Note: the PDK is modified. The flow below ran on ASAP7 with modified .lib files, in which the cells' delays, pin capacitances and power were randomly rescaled. The results are therefore not those of the original ASAP7. The other PDK files (.lef, .gds, wire RC) are unchanged.

`config.mk`:
```
export PLATFORM = asap7
export DESIGN_NAME = branch_target_buffer_table
export DESIGN_NICKNAME = d
export VERILOG_FILES = /design/src/rtl/btb_pkg.sv /design/src/rtl/btb_stat_counter.sv /design/src/rtl/branch_target_buffer_table.sv
export SDC_FILE = /design/constraint.sdc
export NUM_CORES = 2
export LEC_CHECK = 0
export ABC_CLOCK_PERIOD_IN_PS = 810
export BUFFER_PORTS_ARGS = -buffer_cell BUFx2_ASAP7_75t_R
export CORE_ASPECT_RATIO = 0.75
export CORE_UTILIZATION = 30
export CORNER = TC
export CTS_CLUSTER_DIAMETER = 30
export DETAILED_ROUTE_END_ITERATION = 8
export GPL_ROUTABILITY_DRIVEN = 0
export PLACE_DENSITY_LB_ADDON = 0.15
export SETUP_SLACK_MARGIN = 40.0
export SKIP_CTS_REPAIR_TIMING = 1
export SKIP_LAST_GASP = 1
export SYNTH_ARGS = -nofsm -noshare
export SYNTH_HDL_FRONTEND = slang
export SYNTH_SLANG_ARGS = --single-unit
export TC_NLDM_LIB_FILES = /design/modified/asap7sc7p5t_AO_RVT_TT_nldm_211120.lib /design/modified/asap7sc7p5t_INVBUF_RVT_TT_nldm_220122.lib /design/modified/asap7sc7p5t_OA_RVT_TT_nldm_211120.lib /design/modified/asap7sc7p5t_SIMPLE_RVT_TT_nldm_211120.lib /design/modified/asap7sc7p5t_SEQ_RVT_TT_nldm_220123.lib
export TNS_END_PERCENT = 1
```
`constraint.sdc`:
```
# times in ps, capacitances in fF
create_clock -name btb_clk -period 810 [get_ports btb_clk]
set_clock_uncertainty 5 [all_clocks]
set_input_delay 121.5 -clock btb_clk [delete_from_list [all_inputs] [get_ports btb_clk]]
set_output_delay 121.5 -clock btb_clk [all_outputs]
set_load 10 [all_outputs]
```
`src/rtl/btb_pkg.sv`:
```
// Shared types for the branch target buffer: counter encoding, entry layout
// and the saturating direction-counter update.
package btb_pkg;

    localparam int BTB_ENTRIES = 16;
    localparam int BTB_ADDR_W  = 32;
    localparam int BTB_IDX_W   = $clog2(BTB_ENTRIES);
    localparam int BTB_TAG_W   = BTB_ADDR_W - BTB_IDX_W - 2;

    typedef enum logic [1:0] {
        BTB_CTR_SNT = 2'b00,
        BTB_CTR_WNT = 2'b01,
        BTB_CTR_WT  = 2'b10,
        BTB_CTR_ST  = 2'b11
    } btb_ctr_t;

    localparam logic [1:0] BTB_CTR_ALLOC = 2'b10;

    typedef struct packed {
        logic                  valid;
        logic [BTB_TAG_W-1:0]  tag;
        logic [BTB_ADDR_W-1:0] target;
        btb_ctr_t              ctr;
    } btb_entry_t;

    function automatic btb_ctr_t btb_ctr_next(input btb_ctr_t ctr, input logic taken);
        btb_ctr_t nxt;
        case (ctr)
            BTB_CTR_SNT: nxt = taken ? BTB_CTR_WNT : BTB_CTR_SNT;
            BTB_CTR_WNT: nxt = taken ? BTB_CTR_WT  : BTB_CTR_SNT;
            BTB_CTR_WT:  nxt = taken ? BTB_CTR_ST  : BTB_CTR_WNT;
            BTB_CTR_ST:  nxt = taken ? BTB_CTR_ST  : BTB_CTR_WT;
            default:     nxt = BTB_CTR_WNT;
        endcase
        return nxt;
    endfunction

endpackage

```
`src/rtl/btb_stat_counter.sv`:
```
// Saturating event counter; sticks at all-ones until reset.
module btb_stat_counter #(
    parameter int W = 16
) (
    input  logic         btb_clk,
    input  logic         btb_rst_n,
    input  logic         inc_en,
    output logic [W-1:0] count
);

    logic [W-1:0] count_r;

    // Count enabled events, holding once saturated.
    always_ff @(posedge btb_clk or negedge btb_rst_n) begin
        if (!btb_rst_n) begin
            count_r <= {W{1'b0}};
        end else if (inc_en && (count_r != {W{1'b1}})) begin
            count_r <= count_r + {{(W-1){1'b0}}, 1'b1};
        end
    end

    assign count = count_r;

endmodule

```
`src/rtl/branch_target_buffer_table.sv`:
```
// Direct-mapped branch target buffer: registered fetch-side prediction,
// execute-side update/allocate, flush, and lookup/hit statistics.
module branch_target_buffer_table
    import btb_pkg::*;
#(
    parameter int ENTRIES = BTB_ENTRIES,
    parameter int ADDR_W  = BTB_ADDR_W,
    parameter int STAT_W  = 16
) (
    input  logic              btb_clk,
    input  logic              btb_rst_n,
    input  logic              btb_lookup_valid,
    input  logic [ADDR_W-1:0] btb_lookup_pc,
    output logic              btb_pred_valid,
    output logic              btb_pred_hit,
    output logic              btb_pred_taken,
    output logic [ADDR_W-1:0] btb_pred_target,
    input  logic              btb_update_valid,
    input  logic [ADDR_W-1:0] btb_update_pc,
    input  logic              btb_update_taken,
    input  logic [ADDR_W-1:0] btb_update_target,
    input  logic              btb_flush,
    output logic [STAT_W-1:0] btb_lookup_cnt,
    output logic [STAT_W-1:0] btb_hit_cnt
);

    localparam int IDX_W = $clog2(ENTRIES);
    localparam logic [ADDR_W-1:0] PC_STEP = ADDR_W'(3'd4);

    btb_entry_t entries_r [ENTRIES];

    logic [IDX_W-1:0]  lk_idx_s;
    logic [BTB_TAG_W-1:0] lk_tag_s;
    btb_entry_t        lk_entry_s;
    logic              lk_hit_s;
    logic              lk_taken_s;
    logic [ADDR_W-1:0] lk_target_s;

    logic [IDX_W-1:0]  up_idx_s;
    logic [BTB_TAG_W-1:0] up_tag_s;
    btb_entry_t        up_entry_s;
    logic              up_hit_s;

    logic              pred_valid_r;
    logic              pred_hit_r;
    logic              pred_taken_r;
    logic [ADDR_W-1:0] pred_target_r;

    // Byte offset within the word never participates in index or tag.
    logic unused_pc_bits_s;
    assign unused_pc_bits_s = ^{btb_lookup_pc[1:0], btb_update_pc[1:0]};

    assign lk_idx_s = btb_lookup_pc[IDX_W+1:2];
    assign lk_tag_s = btb_lookup_pc[ADDR_W-1:IDX_W+2];
    assign up_idx_s = btb_update_pc[IDX_W+1:2];
    assign up_tag_s = btb_update_pc[ADDR_W-1:IDX_W+2];

    // Read the indexed entry from state, so a same-cycle update is not seen.
    always_comb begin
        lk_entry_s = entries_r[lk_idx_s];
        lk_hit_s   = lk_entry_s.valid && (lk_entry_s.tag == lk_tag_s);
        lk_taken_s = lk_hit_s && lk_entry_s.ctr[1];
        if (lk_taken_s) begin
            lk_target_s = lk_entry_s.target;
        end else begin
            lk_target_s = btb_lookup_pc + PC_STEP;
        end
    end

    // Hit detection for the entry being updated.
    always_comb begin
        up_entry_s = entries_r[up_idx_s];
        up_hit_s   = up_entry_s.valid && (up_entry_s.tag == up_tag_s);
    end

    // Register the prediction; idle cycles drive all prediction fields low.
    always_ff @(posedge btb_clk or negedge btb_rst_n) begin
        if (!btb_rst_n) begin
            pred_valid_r  <= 1'b0;
            pred_hit_r    <= 1'b0;
            pred_taken_r  <= 1'b0;
            pred_target_r <= {ADDR_W{1'b0}};
        end else if (btb_lookup_valid) begin
            pred_valid_r  <= 1'b1;
            pred_hit_r    <= lk_hit_s;
            pred_taken_r  <= lk_taken_s;
            pred_target_r <= lk_target_s;
        end else begin
            pred_valid_r  <= 1'b0;
            pred_hit_r    <= 1'b0;
            pred_taken_r  <= 1'b0;
            pred_target_r <= {ADDR_W{1'b0}};
        end
    end

    // Table state: flush beats update; taken misses allocate over the old occupant.
    always_ff @(posedge btb_clk or negedge btb_rst_n) begin
        if (!btb_rst_n) begin
            for (int i = 0; i < ENTRIES; i++) begin
                entries_r[i].valid  <= 1'b0;
                entries_r[i].tag    <= {BTB_TAG_W{1'b0}};
                entries_r[i].target <= {ADDR_W{1'b0}};
                entries_r[i].ctr    <= BTB_CTR_WNT;
            end
        end else if (btb_flush) begin
            for (int i = 0; i < ENTRIES; i++) begin
                entries_r[i].valid <= 1'b0;
            end
        end else if (btb_update_valid) begin
            if (up_hit_s) begin
                entries_r[up_idx_s].ctr <= btb_ctr_next(up_entry_s.ctr, btb_update_taken);
                if (btb_update_taken) begin
                    entries_r[up_idx_s].target <= btb_update_target;
                end
            end else if (btb_update_taken) begin
                entries_r[up_idx_s].valid  <= 1'b1;
                entries_r[up_idx_s].tag    <= up_tag_s;
                entries_r[up_idx_s].target <= btb_update_target;
                entries_r[up_idx_s].ctr    <= btb_ctr_t'(BTB_CTR_ALLOC);
            end
        end
    end

    btb_stat_counter #(.W(STAT_W)) u_lookup_cnt (
        .btb_clk   (btb_clk),
        .btb_rst_n (btb_rst_n),
        .inc_en    (btb_lookup_valid),
        .count     (btb_lookup_cnt)
    );

    btb_stat_counter #(.W(STAT_W)) u_hit_cnt (
        .btb_clk   (btb_clk),
        .btb_rst_n (btb_rst_n),
        .inc_en    (btb_lookup_valid & lk_hit_s),
        .count     (btb_hit_cnt)
    );

    assign btb_pred_valid  = pred_valid_r;
    assign btb_pred_hit    = pred_hit_r;
    assign btb_pred_taken  = pred_taken_r;
    assign btb_pred_target = pred_target_r;

endmodule

```
`asap7_excerpts/config.mk`:
```
# Excerpt of asap7/config.mk
# The design's config.mk overrides what is set with ?=.
export DONT_USE_CELLS          = *x1p*_ASAP7* *xp*_ASAP7*
export DONT_USE_CELLS          += SDF* ICG*
export MIN_ROUTING_LAYER       ?= M2
export MIN_CLK_ROUTING_LAYER   ?= M4
export MAX_ROUTING_LAYER       ?= M7
```
`asap7_excerpts/tech.lef`:
```
# Excerpt of asap7/lef/asap7_tech_1x_201209.lef
LAYER M1
  TYPE ROUTING ;
  DIRECTION VERTICAL ;
  PITCH 0.036 ;
  WIDTH 0.018 ;
END M1
LAYER M2
  TYPE ROUTING ;
  DIRECTION HORIZONTAL ;
  WIDTH 0.018 ;
  PITCH 0.045 0.036 ;
END M2
LAYER M3
  TYPE ROUTING ;
  DIRECTION VERTICAL ;
  PITCH 0.036 ;
  WIDTH 0.018 ;
END M3
LAYER M4
  TYPE ROUTING ;
  DIRECTION HORIZONTAL ;
  PITCH 0.048 ;
  WIDTH 0.024 ;
END M4
LAYER M5
  TYPE ROUTING ;
  DIRECTION VERTICAL ;
  PITCH 0.048 ;
  WIDTH 0.024 ;
END M5
LAYER M6
  TYPE ROUTING ;
  DIRECTION HORIZONTAL ;
  PITCH 0.064 ;
  WIDTH 0.032 ;
END M6
LAYER M7
  TYPE ROUTING ;
  DIRECTION VERTICAL ;
  PITCH 0.064 ;
  WIDTH 0.032 ;
  TYPE ROUTING ;
  DIRECTION VERTICAL ;
END M7
# Excerpt of asap7/lef/asap7sc7p5t_28_R_1x_220121a.lef
SITE asap7sc7p5t
  CLASS CORE ;
  SIZE 0.054 BY 0.270 ;
END asap7sc7p5t
```
`asap7_excerpts/setRC.tcl`:
```
# Excerpt of asap7/setRC.tcl
# Resistance in kohm and capacitance in fF, per um of wire. Final timing uses extracted values instead.
set_layer_rc -layer M2 -resistance 4.62311E-02 -capacitance 1.84542E-01
set_layer_rc -layer M3 -resistance 3.63251E-02 -capacitance 1.53955E-01
set_layer_rc -layer M4 -resistance 2.03083E-02 -capacitance 1.89434E-01
set_layer_rc -layer M5 -resistance 1.93005E-02 -capacitance 1.71593E-01
set_layer_rc -layer M6 -resistance 1.18619E-02 -capacitance 1.76146E-01
set_layer_rc -layer M7 -resistance 1.25311E-02 -capacitance 1.47030E-01
set_wire_rc -signal -resistance 3.23151E-02 -capacitance 1.73323E-01
set_wire_rc -clock -resistance 5.13971E-02 -capacitance 1.44549E-01
```
`asap7_excerpts/modified/cells.lib`:
```
/* Modified .lib (not the original ASAP7 values) */
/* Excerpt of the modified library that the flow read. It holds, for a selection of cell families,
   the type with the most instances after synthesis. Some cells of the worst setup path after layout
   are included. Delay tables are given for some arcs of that path, cut to the rows and columns near
   its slews and loads. Where several tables fit an arc's edges, the slowest sets its delay; tables
   that set no delay on this path are left out. The other tables are samples, cut to their first
   index points. All files have the units and conditions of the first. Everything else is left out.
   */
/* /design/modified/asap7sc7p5t_AO_RVT_TT_nldm_211120.lib (modified) */
library (asap7sc7p5t_AO_RVT_TT_nldm_211120) {
  delay_model : table_lookup;
  capacitive_load_unit (1,ff);
  leakage_power_unit : "1pW";
  time_unit : "1ps";
  voltage_unit : "1V";
  nom_voltage : 0.7;
  lu_table_template (delay_template_7x7_x1) {
    variable_1 : input_net_transition;
    variable_2 : total_output_net_capacitance;
  }
  power_lut_template (power_template_7x7_x1) {
    variable_1 : input_transition_time;
    variable_2 : total_output_net_capacitance;
  }
  cell (AO21x1_ASAP7_75t_R) {
    area : 0.08748;
    leakage_power () {
      value : 87.3598;
    }
    pin (Y) {
      direction : output;
      function : "(A1 * A2) + (B)";
      max_capacitance : 46.08;
      internal_power () {
        related_pin : "B";
        when : "(!A1 * !A2)";
        rise_power (power_template_7x7_x1) {
          index_1 ("5, 10, 20");
          index_2 ("0.72, 1.44, 2.88");
          values ( \
            "0.109158, 0.113536, 0.117121", \
            "0.104665, 0.108796, 0.112512", \
            "0.100263, 0.103744, 0.108434" \
          );
        }
      }
    }
    pin (A1) {
      direction : input;
      capacitance : 0.528224;
    }
    pin (A2) {
      direction : input;
      capacitance : 0.541519;
    }
    pin (B) {
      direction : input;
      capacitance : 0.5422;
    }
  }
  cell (AOI21x1_ASAP7_75t_R) {
    area : 0.11664;
    pin (Y) {
      direction : output;
      function : "(!A1 * !B) + (!A2 * !B)";
      max_capacitance : 23.04;
      timing () {
        related_pin : "B";
        timing_sense : negative_unate;
        timing_type : combinational;
        when : "(A1 * !A2)";
        cell_rise (delay_template_7x7_x1) {
          index_1 ("10, 20");
          index_2 ("0.36, 0.72");
          values ( \
            "10.5108, 11.9892", \
            "13.3386, 15.1782" \
          );
        }
      }
    }
    pin (A1) {
      direction : input;
      capacitance : 1.05689;
    }
    pin (A2) {
      direction : input;
      capacitance : 0.915125;
    }
    pin (B) {
      direction : input;
      capacitance : 1.07765;
    }
  }
}
/* /design/modified/asap7sc7p5t_INVBUF_RVT_TT_nldm_220122.lib (modified) */
library (asap7sc7p5t_INVBUF_RVT_TT_nldm_211120) {
  lu_table_template (delay_template_7x7_x1) {
    variable_1 : input_net_transition;
    variable_2 : total_output_net_capacitance;
  }
  cell (BUFx24_ASAP7_75t_R) {
    area : 0.4374;
    pin (Y) {
      direction : output;
      function : "A";
      max_capacitance : 1474.56;
      timing () {
        related_pin : "A";
        timing_sense : positive_unate;
        timing_type : combinational;
        cell_fall (delay_template_7x7_x1) {
          index_1 ("40, 80");
          index_2 ("23.04, 46.08, 92.16, 184.32");
          values ( \
            "59.3637, 66.9844, 80.1988, 104.444", \
            "76.3625, 84.2655, 97.6439, 122.159" \
          );
        }
      }
    }
    pin (A) {
      direction : input;
      capacitance : 2.42077;
    }
  }
  cell (BUFx2_ASAP7_75t_R) {
    area : 0.0729;
    leakage_power () {
      value : 186.904;
    }
    pin (Y) {
      direction : output;
      function : "A";
      max_capacitance : 92.16;
    }
    pin (A) {
      direction : input;
      capacitance : 0.550307;
    }
  }
  cell (INVx1_ASAP7_75t_R) {
    area : 0.04374;
    leakage_power () {
      value : 74.6918;
    }
    pin (Y) {
      direction : output;
      function : "!A";
      max_capacitance : 46.08;
      timing () {
        related_pin : "A";
        timing_sense : negative_unate;
        timing_type : combinational;
        cell_rise (delay_template_7x7_x1) {
          index_1 ("5, 10, 20");
          index_2 ("0.72, 1.44, 2.88");
          values ( \
            "11.0514, 15.746, 24.9208", \
            "13.919, 18.5854, 27.7006", \
            "18.5491, 24.4298, 33.8634" \
          );
        }
      }
    }
    pin (A) {
      direction : input;
      capacitance : 0.545537;
    }
  }
}
/* /design/modified/asap7sc7p5t_OA_RVT_TT_nldm_211120.lib (modified) */
library (asap7sc7p5t_OA_RVT_TT_nldm_211120) {
  lu_table_template (delay_template_7x7_x1) {
    variable_1 : input_net_transition;
    variable_2 : total_output_net_capacitance;
  }
  power_lut_template (power_template_7x7_x1) {
    variable_1 : input_transition_time;
    variable_2 : total_output_net_capacitance;
  }
  cell (OA211x2_ASAP7_75t_R) {
    area : 0.11664;
    leakage_power () {
      value : 217.071;
    }
    pin (Y) {
      direction : output;
      function : "(A1 * B * C) + (A2 * B * C)";
      max_capacitance : 92.16;
      timing () {
        related_pin : "B";
        timing_sense : positive_unate;
        timing_type : combinational;
        when : "(A1 * !A2 * C)";
        cell_rise (delay_template_7x7_x1) {
          index_1 ("20, 40, 80");
          index_2 ("1.44, 2.88");
          values ( \
            "32.9955, 37.4667", \
            "38.0972, 42.486", \
            "45.2805, 49.8918" \
          );
        }
      }
      internal_power () {
        related_pin : "C";
        when : "(!A1 * A2 * B)";
        rise_power (power_template_7x7_x1) {
          index_1 ("5, 10");
          index_2 ("1.44, 2.88, 5.76");
          values ( \
            "0.310167, 0.320355, 0.333372", \
            "0.306918, 0.317336, 0.331247" \
          );
        }
      }
    }
    pin (A1) {
      direction : input;
      capacitance : 0.483211;
    }
    pin (A2) {
      direction : input;
      capacitance : 0.511739;
    }
    pin (B) {
      direction : input;
      capacitance : 0.389874;
    }
    pin (C) {
      direction : input;
      capacitance : 0.400409;
    }
  }
}
/* /design/modified/asap7sc7p5t_SIMPLE_RVT_TT_nldm_211120.lib (modified) */
library (asap7sc7p5t_SIMPLE_RVT_TT_nldm_211120) {
  lu_table_template (delay_template_7x7_x1) {
    variable_1 : input_net_transition;
    variable_2 : total_output_net_capacitance;
  }
  cell (AND3x1_ASAP7_75t_R) {
    area : 0.08748;
    leakage_power () {
      value : 130.988;
    }
    pin (Y) {
      direction : output;
      function : "(A * B * C)";
      max_capacitance : 46.08;
      timing () {
        related_pin : "B";
        timing_sense : positive_unate;
        timing_type : combinational;
        cell_fall (delay_template_7x7_x1) {
          index_1 ("160, 320");
          index_2 ("0.72, 1.44");
          values ( \
            "44.2842, 47.8153", \
            "57.4333, 61.4443" \
          );
        }
      }
    }
    pin (A) {
      direction : input;
      capacitance : 0.454111;
    }
    pin (B) {
      direction : input;
      capacitance : 0.425822;
    }
    pin (C) {
      direction : input;
      capacitance : 0.425263;
    }
  }
  cell (MAJx2_ASAP7_75t_R) {
    area : 0.13122;
    leakage_power () {
      value : 194.675;
    }
    pin (Y) {
      direction : output;
      function : "(A * B) + (A * C) + (B * C)";
      max_capacitance : 92.16;
      timing () {
        related_pin : "A";
        timing_sense : positive_unate;
        timing_type : combinational;
        cell_rise (delay_template_7x7_x1) {
          index_1 ("5, 10, 20");
          index_2 ("1.44, 2.88, 5.76");
          values ( \
            "29.4388, 34.6626, 43.5322", \
            "31.4427, 36.6561, 45.5254", \
            "35.837, 41.03, 49.8982" \
          );
        }
      }
    }
    pin (A) {
      direction : input;
      capacitance : 0.597618;
    }
    pin (B) {
      direction : input;
      capacitance : 1.12771;
    }
    pin (C) {
      direction : input;
      capacitance : 0.95901;
    }
  }
  cell (NAND2x1_ASAP7_75t_R) {
    area : 0.08748;
    leakage_power () {
      value : 106.746;
    }
    pin (Y) {
      direction : output;
      function : "(!A) + (!B)";
      max_capacitance : 46.08;
      timing () {
        related_pin : "B";
        timing_sense : negative_unate;
        timing_type : combinational;
        cell_fall (delay_template_7x7_x1) {
          index_1 ("10, 20");
          index_2 ("0.72, 1.44");
          values ( \
            "14.6587, 18.4941", \
            "18.3884, 23.5958" \
          );
        }
      }
    }
    pin (A) {
      direction : input;
      capacitance : 0.831754;
    }
    pin (B) {
      direction : input;
      capacitance : 0.831878;
    }
  }
  cell (NOR2x1_ASAP7_75t_R) {
    area : 0.08748;
    leakage_power () {
      value : 118.17;
    }
    pin (Y) {
      direction : output;
      function : "(!A * !B)";
      max_capacitance : 46.08;
      timing () {
        related_pin : "A";
        timing_sense : negative_unate;
        timing_type : combinational;
        cell_fall (delay_template_7x7_x1) {
          index_1 ("5, 10, 20, 40");
          index_2 ("0.72, 1.44, 2.88");
          values ( \
            "16.1673, 20.6611, 29.3814", \
            "19.1773, 23.6972, 32.4184", \
            "24.9996, 30.061, 38.9739", \
            "33.1398, 40.2415, 51.359" \
          );
        }
      }
    }
    pin (A) {
      direction : input;
      capacitance : 0.901224;
    }
    pin (B) {
      direction : input;
      capacitance : 0.915462;
    }
  }
  cell (OR3x1_ASAP7_75t_R) {
    area : 0.08748;
    leakage_power () {
      value : 73.102;
    }
    pin (Y) {
      direction : output;
      function : "(A) + (B) + (C)";
      max_capacitance : 46.08;
    }
    pin (A) {
      direction : input;
      capacitance : 0.66249;
    }
    pin (B) {
      direction : input;
      capacitance : 0.619429;
    }
    pin (C) {
      direction : input;
      capacitance : 0.61975;
    }
  }
  cell (OR4x1_ASAP7_75t_R) {
    area : 0.10206;
    pin (Y) {
      direction : output;
      function : "(A) + (B) + (C) + (D)";
      max_capacitance : 46.08;
      timing () {
        related_pin : "D";
        timing_sense : positive_unate;
        timing_type : combinational;
        cell_fall (delay_template_7x7_x1) {
          index_1 ("20, 40");
          index_2 ("2.88, 5.76, 11.52");
          values ( \
            "51.7321, 63.1087, 83.4094", \
            "55.2, 66.5731, 86.8687" \
          );
        }
      }
    }
    pin (A) {
      direction : input;
      capacitance : 0.667716;
    }
    pin (B) {
      direction : input;
      capacitance : 0.618078;
    }
    pin (C) {
      direction : input;
      capacitance : 0.61351;
    }
    pin (D) {
      direction : input;
      capacitance : 0.6353;
    }
  }
  cell (TIEHIx1_ASAP7_75t_R) {
    area : 0.04374;
    leakage_power () {
      value : 0.78915;
    }
    pin (H) {
      direction : output;
      function : "1";
    }
  }
  cell (XNOR2x2_ASAP7_75t_R) {
    area : 0.16038;
    leakage_power () {
      value : 182.133;
    }
    pin (Y) {
      direction : output;
      function : "(A * B) + (!A * !B)";
      max_capacitance : 92.16;
      timing () {
        related_pin : "B";
        timing_sense : negative_unate;
        timing_type : combinational;
        when : "!A";
        cell_rise (delay_template_7x7_x1) {
          index_1 ("20, 40, 80");
          index_2 ("1.44, 2.88");
          values ( \
            "45.4839, 50.0781", \
            "52.3599, 56.95", \
            "61.8635, 66.4638" \
          );
        }
      }
    }
    pin (A) {
      direction : input;
      capacitance : 1.00183;
    }
    pin (B) {
      direction : input;
      capacitance : 0.968558;
    }
  }
}
/* /design/modified/asap7sc7p5t_SEQ_RVT_TT_nldm_220123.lib (modified) */
library (asap7sc7p5t_SEQ_RVT_TT_nldm_220123) {
  lu_table_template (delay_template_7x7) {
    variable_1 : input_net_transition;
    variable_2 : total_output_net_capacitance;
  }
  power_lut_template (passive_power_template_7x1) {
    variable_1 : input_transition_time;
  }
  cell (DFFASRHQNx1_ASAP7_75t_R) {
    area : 0.37908;
    leakage_power () {
      value : 343.38;
    }
    pin (QN) {
      direction : output;
      function : "IQN";
      max_capacitance : 46.08;
      timing () {
        related_pin : "CLK";
        timing_sense : non_unate;
        timing_type : rising_edge;
        cell_rise (delay_template_7x7) {
          index_1 ("5, 10, 20");
          index_2 ("0.72, 1.44, 2.88");
          values ( \
            "50.7731, 55.9079, 64.3516", \
            "52.4806, 57.6136, 66.0631", \
            "55.8024, 60.9526, 69.393" \
          );
        }
      }
    }
    pin (CLK) {
      direction : input;
      capacitance : 0.495302;
      internal_power () {
        when : "(!D * !RESETN * !SETN * !QN)";
        rise_power (passive_power_template_7x1) {
          index_1 ("5, 10");
          values ( \
            "0.360469, 0.356546" \
          );
        }
      }
    }
    pin (D) {
      direction : input;
      capacitance : 0.600997;
    }
    pin (RESETN) {
      direction : input;
      capacitance : 0.791575;
    }
    pin (SETN) {
      direction : input;
      capacitance : 1.15501;
    }
    ff (IQN,IQNN) {
      clear : "!SETN";
      clocked_on : "CLK";
      next_state : "!D";
      preset : "!RESETN";
    }
  }
}
```
Results with the modified .lib:
* Yosys cells after proc, flatten, opt, wreduce, memory -nomap -nowiden
Cells that the tools add are included.
Word-level totals: register bits 1043, bits of input ports 102, logic and storage cells 152
Operators by class: add/sub/neg operators 3, order comparisons 3, eq/ne operators 7, multiplexer cells 53, bitwise gates (word level) 4, reductions and logical operators 12
Operators with widths (number):
- 976-bit bitwise mux | 6
- 976-bit 2-to-1 mux | 4
- 61-bit demux with 4-bit select | 4
- 61-bit binary-select mux with 4-bit select | 2
- 61-bit 2-to-1 mux | 5
- 32-bit 2-to-1 mux | 2
- 60-bit 2-to-1 mux | 1
- 26-bit equality test | 2
- 34-bit 2-to-1 mux | 1
- 16-bit by 1-bit adder with 16-bit output (second input constant) | 2
- 32-bit by 3-bit adder with 32-bit output (second input constant) | 1
- 16-bit != test (second input constant) | 2
- 1-bit 2-to-1 mux | 21
- 2-bit 2-to-1 mux | 6
- 5-bit >= comparator (second input constant) | 2
- 4-bit inverter with 5-bit output | 2
- 2-bit one-hot mux with 4 select lines | 1
- 1-bit logical AND | 6
- 5-bit by 1-bit < comparator with 1-bit output (second input constant) | 1
- 2-bit equality test (second input constant) | 2
- 2-bit nonzero test | 2
- 3-bit AND reduction | 1
- 3-bit nonzero test | 1
- 2-bit by 1-bit equality test with 1-bit output (second input constant) | 1
- other kinds (4) | 4

* Longest topological paths before layout
depth after elaboration 15, mapped depth 16, gate-level depth less buffers 10

* Hierarchy
From an unflattened synthesis, not the netlist that was laid out.
Unflattened totals: cells, all modules 6790, area, all modules 906.672 µm²
By module, submodules not included:
- branch_target_buffer_table | times used 1, cells an instance 6632, area each 882.352 µm², sequential area each 383.250 µm²
- btb_stat_counter | times used 2, cells an instance 79, area each 12.160 µm², sequential area each 6.065 µm²

* Worst setup path before layout
OpenSTA, ideal clock, no wires.
path kind in2reg, start point input btb_update_pc[2], end point register entries_r[531] (netlist name), library setup time 26.5 ps, data arrival time 687.3 ps, required time 778.5 ps, slack 91.2 ps, cell stages on the path 15, cells stage by stage BUFx6f > BUFx4f > BUFx3 > OA211x2 > AOI211x1 > NOR3x1 > OR5x1 > AO21x1 > OR4x1 > OR5x2 > BUFx12f > BUFx4f > BUFx2 > AND3x1 > AOI21x1
Between the ends: cells in the longest elaborated chain, start to end 10
Ends and longest elaborated chain:
- start, declared | RTL line branch_target_buffer_table.sv:19 | input logic [ADDR_W-1:0] btb_update_pc,
- 4-bit inverter with 5-bit output (not written as such) *
- 5-bit >= comparator (not written as such) / 5-bit by 1-bit < comparator with 1-bit output (equally long branches) | RTL line branch_target_buffer_table.sv:117 | entries_r[up_idx_s].tag <= up_tag_s;
- 1-bit logical AND (not written as such) | RTL line branch_target_buffer_table.sv:117
- 60-bit 2-to-1 mux (not written as such) | RTL line branch_target_buffer_table.sv:117
- 61-bit demux with 4-bit select | RTL line branch_target_buffer_table.sv:117
- 976-bit bitwise mux | RTL line branch_target_buffer_table.sv:117
- 976-bit bitwise mux | RTL line branch_target_buffer_table.sv:118 | entries_r[up_idx_s].target <= btb_update_target;
- 976-bit bitwise mux | RTL line branch_target_buffer_table.sv:119 | entries_r[up_idx_s].ctr <= btb_ctr_t'(BTB_CTR_ALLOC);
- 976-bit 2-to-1 mux | RTL line branch_target_buffer_table.sv:115 | end else if (btb_update_taken) begin
- 976-bit 2-to-1 mux | RTL line branch_target_buffer_table.sv:110 | if (up_hit_s) begin
- end, declared | RTL line branch_target_buffer_table.sv:30 | btb_entry_t entries_r [ENTRIES];
Mark *: on every way between the ends. The rest lies on a longest branch, timed or not. The select of a mux whose other input is x is not followed. A chain may end at the register's enable or synchronous reset.

* Final worst setup path
start point input btb_update_pc[2], end point register entries_r[782] (netlist name)
The elaborated chain is that of the path after synthesis.

* The excerpt's cells in the synthesized netlist
Cells by type:
- DFFASRHQNx1 | number 1043, area of all instances 395.380 µm²
- AO21x1 | number 938, area of all instances 82.056 µm²
- NAND2x1 | number 753, area of all instances 65.872 µm²
- INVx1 | number 680, area of all instances 29.743 µm²
- OA211x2 | number 673, area of all instances 78.499 µm²
- NOR2x1 | number 576, area of all instances 50.388 µm²
- AND3x1 | number 572, area of all instances 50.039 µm²
- BUFx2 | number 546, area of all instances 39.803 µm²
- OR3x1 | number 303, area of all instances 26.506 µm²
- AOI21x1 | number 158, area of all instances 18.429 µm²
- OR4x1 | number 67, area of all instances 6.838 µm²
- XNOR2x2 | number 65, area of all instances 10.425 µm²
- MAJx2 | number 2, area of all instances 0.262 µm²
- TIEHIx1 | number 1, area of all instances 0.044 µm²
- other types (29) | number 564, area of all instances 65.960 µm²
- all cells | number 6941, area of all instances 920.246 µm²

* Worst setup path after layout, arc by arc
Extracted parasitics: loads include the wires, and delays are computed at the effective capacitance, not at the whole load.
Launch: path kind in2reg, input arrival 121.5 ps
Arcs:
- BUFx8 | timing arc A->Y, transitions fall->fall, input wire delay 0.1 ps, input slew 0.3 ps, fanout 23, load capacitance 41.44 fF, cell delay 52.9 ps, output arrival 174.4 ps
- BUFx6f | timing arc A->Y, transitions fall->fall, input wire delay 12.1 ps, input slew 82.0 ps, fanout 29, load capacitance 25.55 fF, cell delay 67.6 ps, output arrival 254.1 ps
- NAND2x1 | timing arc B->Y, transitions fall->rise, input wire delay 10.7 ps, input slew 67.1 ps, fanout 1, load capacitance 0.45 fF, cell delay 35.8 ps, output arrival 300.7 ps
- OA211x2 | timing arc B->Y, transitions rise->rise, input wire delay 0.0 ps, input slew 37.7 ps, fanout 2, load capacitance 1.79 fF, cell delay 38.5 ps, output arrival 339.2 ps
- NOR2x1 | timing arc A->Y, transitions rise->fall, input wire delay 0.2 ps, input slew 18.6 ps, fanout 2, load capacitance 2.44 fF, cell delay 35.1 ps, output arrival 374.5 ps
- XNOR2x2 | timing arc B->Y, transitions fall->rise, input wire delay 0.5 ps, input slew 42.8 ps, fanout 1, load capacitance 0.97 fF, cell delay 51.5 ps, output arrival 426.6 ps
- NAND2x1 | timing arc B->Y, transitions rise->fall, input wire delay 0.1 ps, input slew 16.5 ps, fanout 1, load capacitance 0.54 fF, cell delay 15.9 ps, output arrival 442.6 ps
- OA211x2 | timing arc B->Y, transitions fall->fall, input wire delay 0.0 ps, input slew 16.9 ps, fanout 1, load capacitance 3.31 fF, cell delay 47.3 ps, output arrival 489.8 ps
- OR4x1 | timing arc D->Y, transitions fall->fall, input wire delay 1.2 ps, input slew 25.2 ps, fanout 1, load capacitance 2.95 fF, cell delay 52.5 ps, output arrival 543.6 ps
- OR5x2 | timing arc B->Y, transitions fall->fall, input wire delay 1.1 ps, input slew 31.4 ps, fanout 5, load capacitance 6.32 fF, cell delay 72.5 ps, output arrival 617.1 ps
- BUFx6f | timing arc A->Y, transitions fall->fall, input wire delay 0.8 ps, input slew 40.6 ps, fanout 13, load capacitance 22.35 fF, cell delay 56.4 ps, output arrival 674.3 ps
- BUFx24 | timing arc A->Y, transitions fall->fall, input wire delay 4.5 ps, input slew 51.2 ps, fanout 82, load capacitance 55.91 fF, cell delay 62.4 ps, output arrival 741.3 ps
- AND3x1 | timing arc B->Y, transitions fall->fall, input wire delay 53.2 ps, input slew 171.1 ps, fanout 1, load capacitance 1.11 fF, cell delay 47.1 ps, output arrival 841.5 ps
- AOI21x1 | timing arc B->Y, transitions fall->rise, input wire delay 0.0 ps, input slew 15.6 ps, fanout 1, load capacitance 0.68 fF, cell delay 13.6 ps, output arrival 855.1 ps
At the end point: data arrival time 855.2 ps, required time 934.2 ps, slack 79.0 ps

Results with the modified .lib:
==> results.toml <==
[yosys]
synth_flop_cell = "DFFASRHQNx1"
netlist_instances = 6941
synth_top_cell_by_area = "DFFASRHQNx1"
synth_top_cell_area_share = 0.430
yosysSeqAreaShare = 0.430
yosysWarnings = 1
avgSynthCellArea_sq_um = 0.133
netlist_area_sq_um = 920
synth.area.top_cells = "DFFASRHQNx1, AO21x1, OA211x2, NAND2x1, NOR2x1"
ys_seq_elements = 1043
synthArstFlopShare = 1.00
synth_cell_type_count = 43

[final_layout]
layout-drive-gt1-share = 0.215
final_cell_mix = "DFFASRHQNx1, TIEHIx1, AO21x1, NAND2x1, INVx1"
insertedDiodeCount = 0
areaGrowthSynthToFinish_pct = 11.9
nets = 8151
final_util = 0.337
final_cells = 8629
design_area_sq_um = 1030

[setup_path]
worstPathArrival_ps = 855
path_class = "in2reg"
path_cells = "BUFx8 > BUFx6f > NAND2x1 > OA211x2 > NOR2x1 > XNOR2x2 > NAND2x1 > OA211x2 > OR4x1 > OR5x2 > BUFx6f > BUFx24 > AND3x1 > AOI21x1"
end_kind = "flop"
path_buf_inv = 4
critPathSlowestCell = "OR5x2"
critical-path-top-delay-family = "simple AND/OR/NAND/NOR gates"
slowest_delay_ps = 72
worstPathMaxFanout = 82
required_ps = 934
start_kind = "input port"

[drt]
avgViaCountPerCell = 8.54
via_count = 73700
drt-m2-wl_um = 13400
dr.pass1.iters = 4
drc = 0
routed-wl-m3_um = 14700
post_drt_wl_per_cell_um = 3.76
wl_um = 32400
drt_iter0_markers = 2193
wl_m4_um = 3610
ant_nets = 0

[place]
dp_worst_setup_slack_ps = -39.4
dpl-instance-area_sq_um = 995
hpwl_um = 21500
dpl.cell_count = 8499
port_buffers = 166

[floorplan]
dieArea_sq_um = 3300
pin_count = 169
initial_core_util = 0.301
core_area_sq_um = 3050
die_h_um = 50.0
dieWidth_um = 66.0
rows = 177

[sta]
max_freq_ghz = 1.37
tns_ps = 0
period_share = 0.902
fin_ws_ps = 79.0
hold_violations = 0
final_max_slew_viol_count = 0
period_minus_slack_ps = 731
rsz0062_at_grt = "no"
setup_viol = 0
tightest_slew_ps = 279
relSlewSlack = 0.129
hold_slack_ps = 15.6

[global_route]
grt_use_total = 0.113
overflow = 0
grt_pass1_wl_um = 44000
grt_max_degree = 90
first_global_vias = 59800

[clock_tree]
clk_pin_slew_ps = 32
cts.sinks = 1043
cts_max_level = 2
insertion_delay_ps = 166
root_buffer = "BUFx16f"
clockBufferDepth = 3
cts_tree = "done"
numCtsBuffers = 60

[pwr]
max-vdd-ir-drop_mv = 2.72
total_power_mw = 5.10
p_per_area_nw_per_um2 = 4950
power_leakage_nw = 899

[run_status]
outcome = "complete, no violations"

[worst_hold_path]
hp-class = "in2reg"

[run]
cap_violations = 0
## routing by layer
layer / vias up / global-route usage / part of all wire
M1: 24700 / - / -
M2: 43700 / 0.288 / 0.41
M3: 4952 / 0.215 / 0.45
M4: 337 / 0.0361 / 0.11
M5: 12 / 0.0167 / 0.021
M6: 0 / 0 / 0.0010
M7: - / 0 / 0
## cell families (layout without fill, tap and decap cells)
kind of cell,count (synthesis),in the layout,share of synthesized area
simple gates,2521,2521,0.246
compound gates,1978,1978,0.223
buf+inv,1318,1431,0.0877
flops,1043,1043,0.430
xor+xnor,78,78,0.0136
fa+ha+maj,2,2,0.000285
other cells,1,1043,0.0000475
## cell usage after synthesis, types with 58 or more instances
cell         number
AND2x2           95
AND3x1          572
AND4x1           58
AO21x1          938
AOI21x1         158
BUFx2           546
DFFASRHQNx1    1043
INVx1           680
NAND2x1         753
NOR2x1          576
OA211x2         673
OA21x2           96
OR3x1           303
OR4x1            67
XNOR2x2          65
## power breakdown
part | total, mW | internal, mW | switching [mW]
registers | 2.34 | 2.17 | 0.177
logic | 1.27 | 0.695 | 0.575
clock network | 1.48 | 0.851 | 0.633
total | 5.10 | 3.71 | 1.39
## path summary, 6_finish.rpt
kind,startpoint,to,slack (ps),cells past startpoint
hold / removal,btb_update_target[27],entries_r[517],16,2
min in group asynchronous,btb_rst_n,entries_r[669],19,2
setup / recovery,btb_update_pc[2],entries_r[782],79,14
setup reg to reg,entries_r[164],entries_r[782],107,12
max in group asynchronous,btb_rst_n,entries_r[972],516,4
hold reg to reg,entries_r[731],entries_r[731],52,1
## sequential cells by signal, indices dropped and copies added, names as in the netlist
signal and count:
entries_r 976, btb_pred_target 32, u_hit_cnt.count 16, u_lookup_cnt.count 16
btb_pred_hit 1, btb_pred_taken 1, btb_pred_valid 1
## area by class of cell
type                       instances  area (sq um)
fill                           14700          2020
multi-input combinational       4579           444
sequential                      1043           395
timing repair buffer             640          66.3
tie                             1043          45.6
inverter                         682          30.1
clock buffer                      70          27.8
tap                              533          15.5
clock inverter                    39          5.09
(Power assumes the default switching activity.)
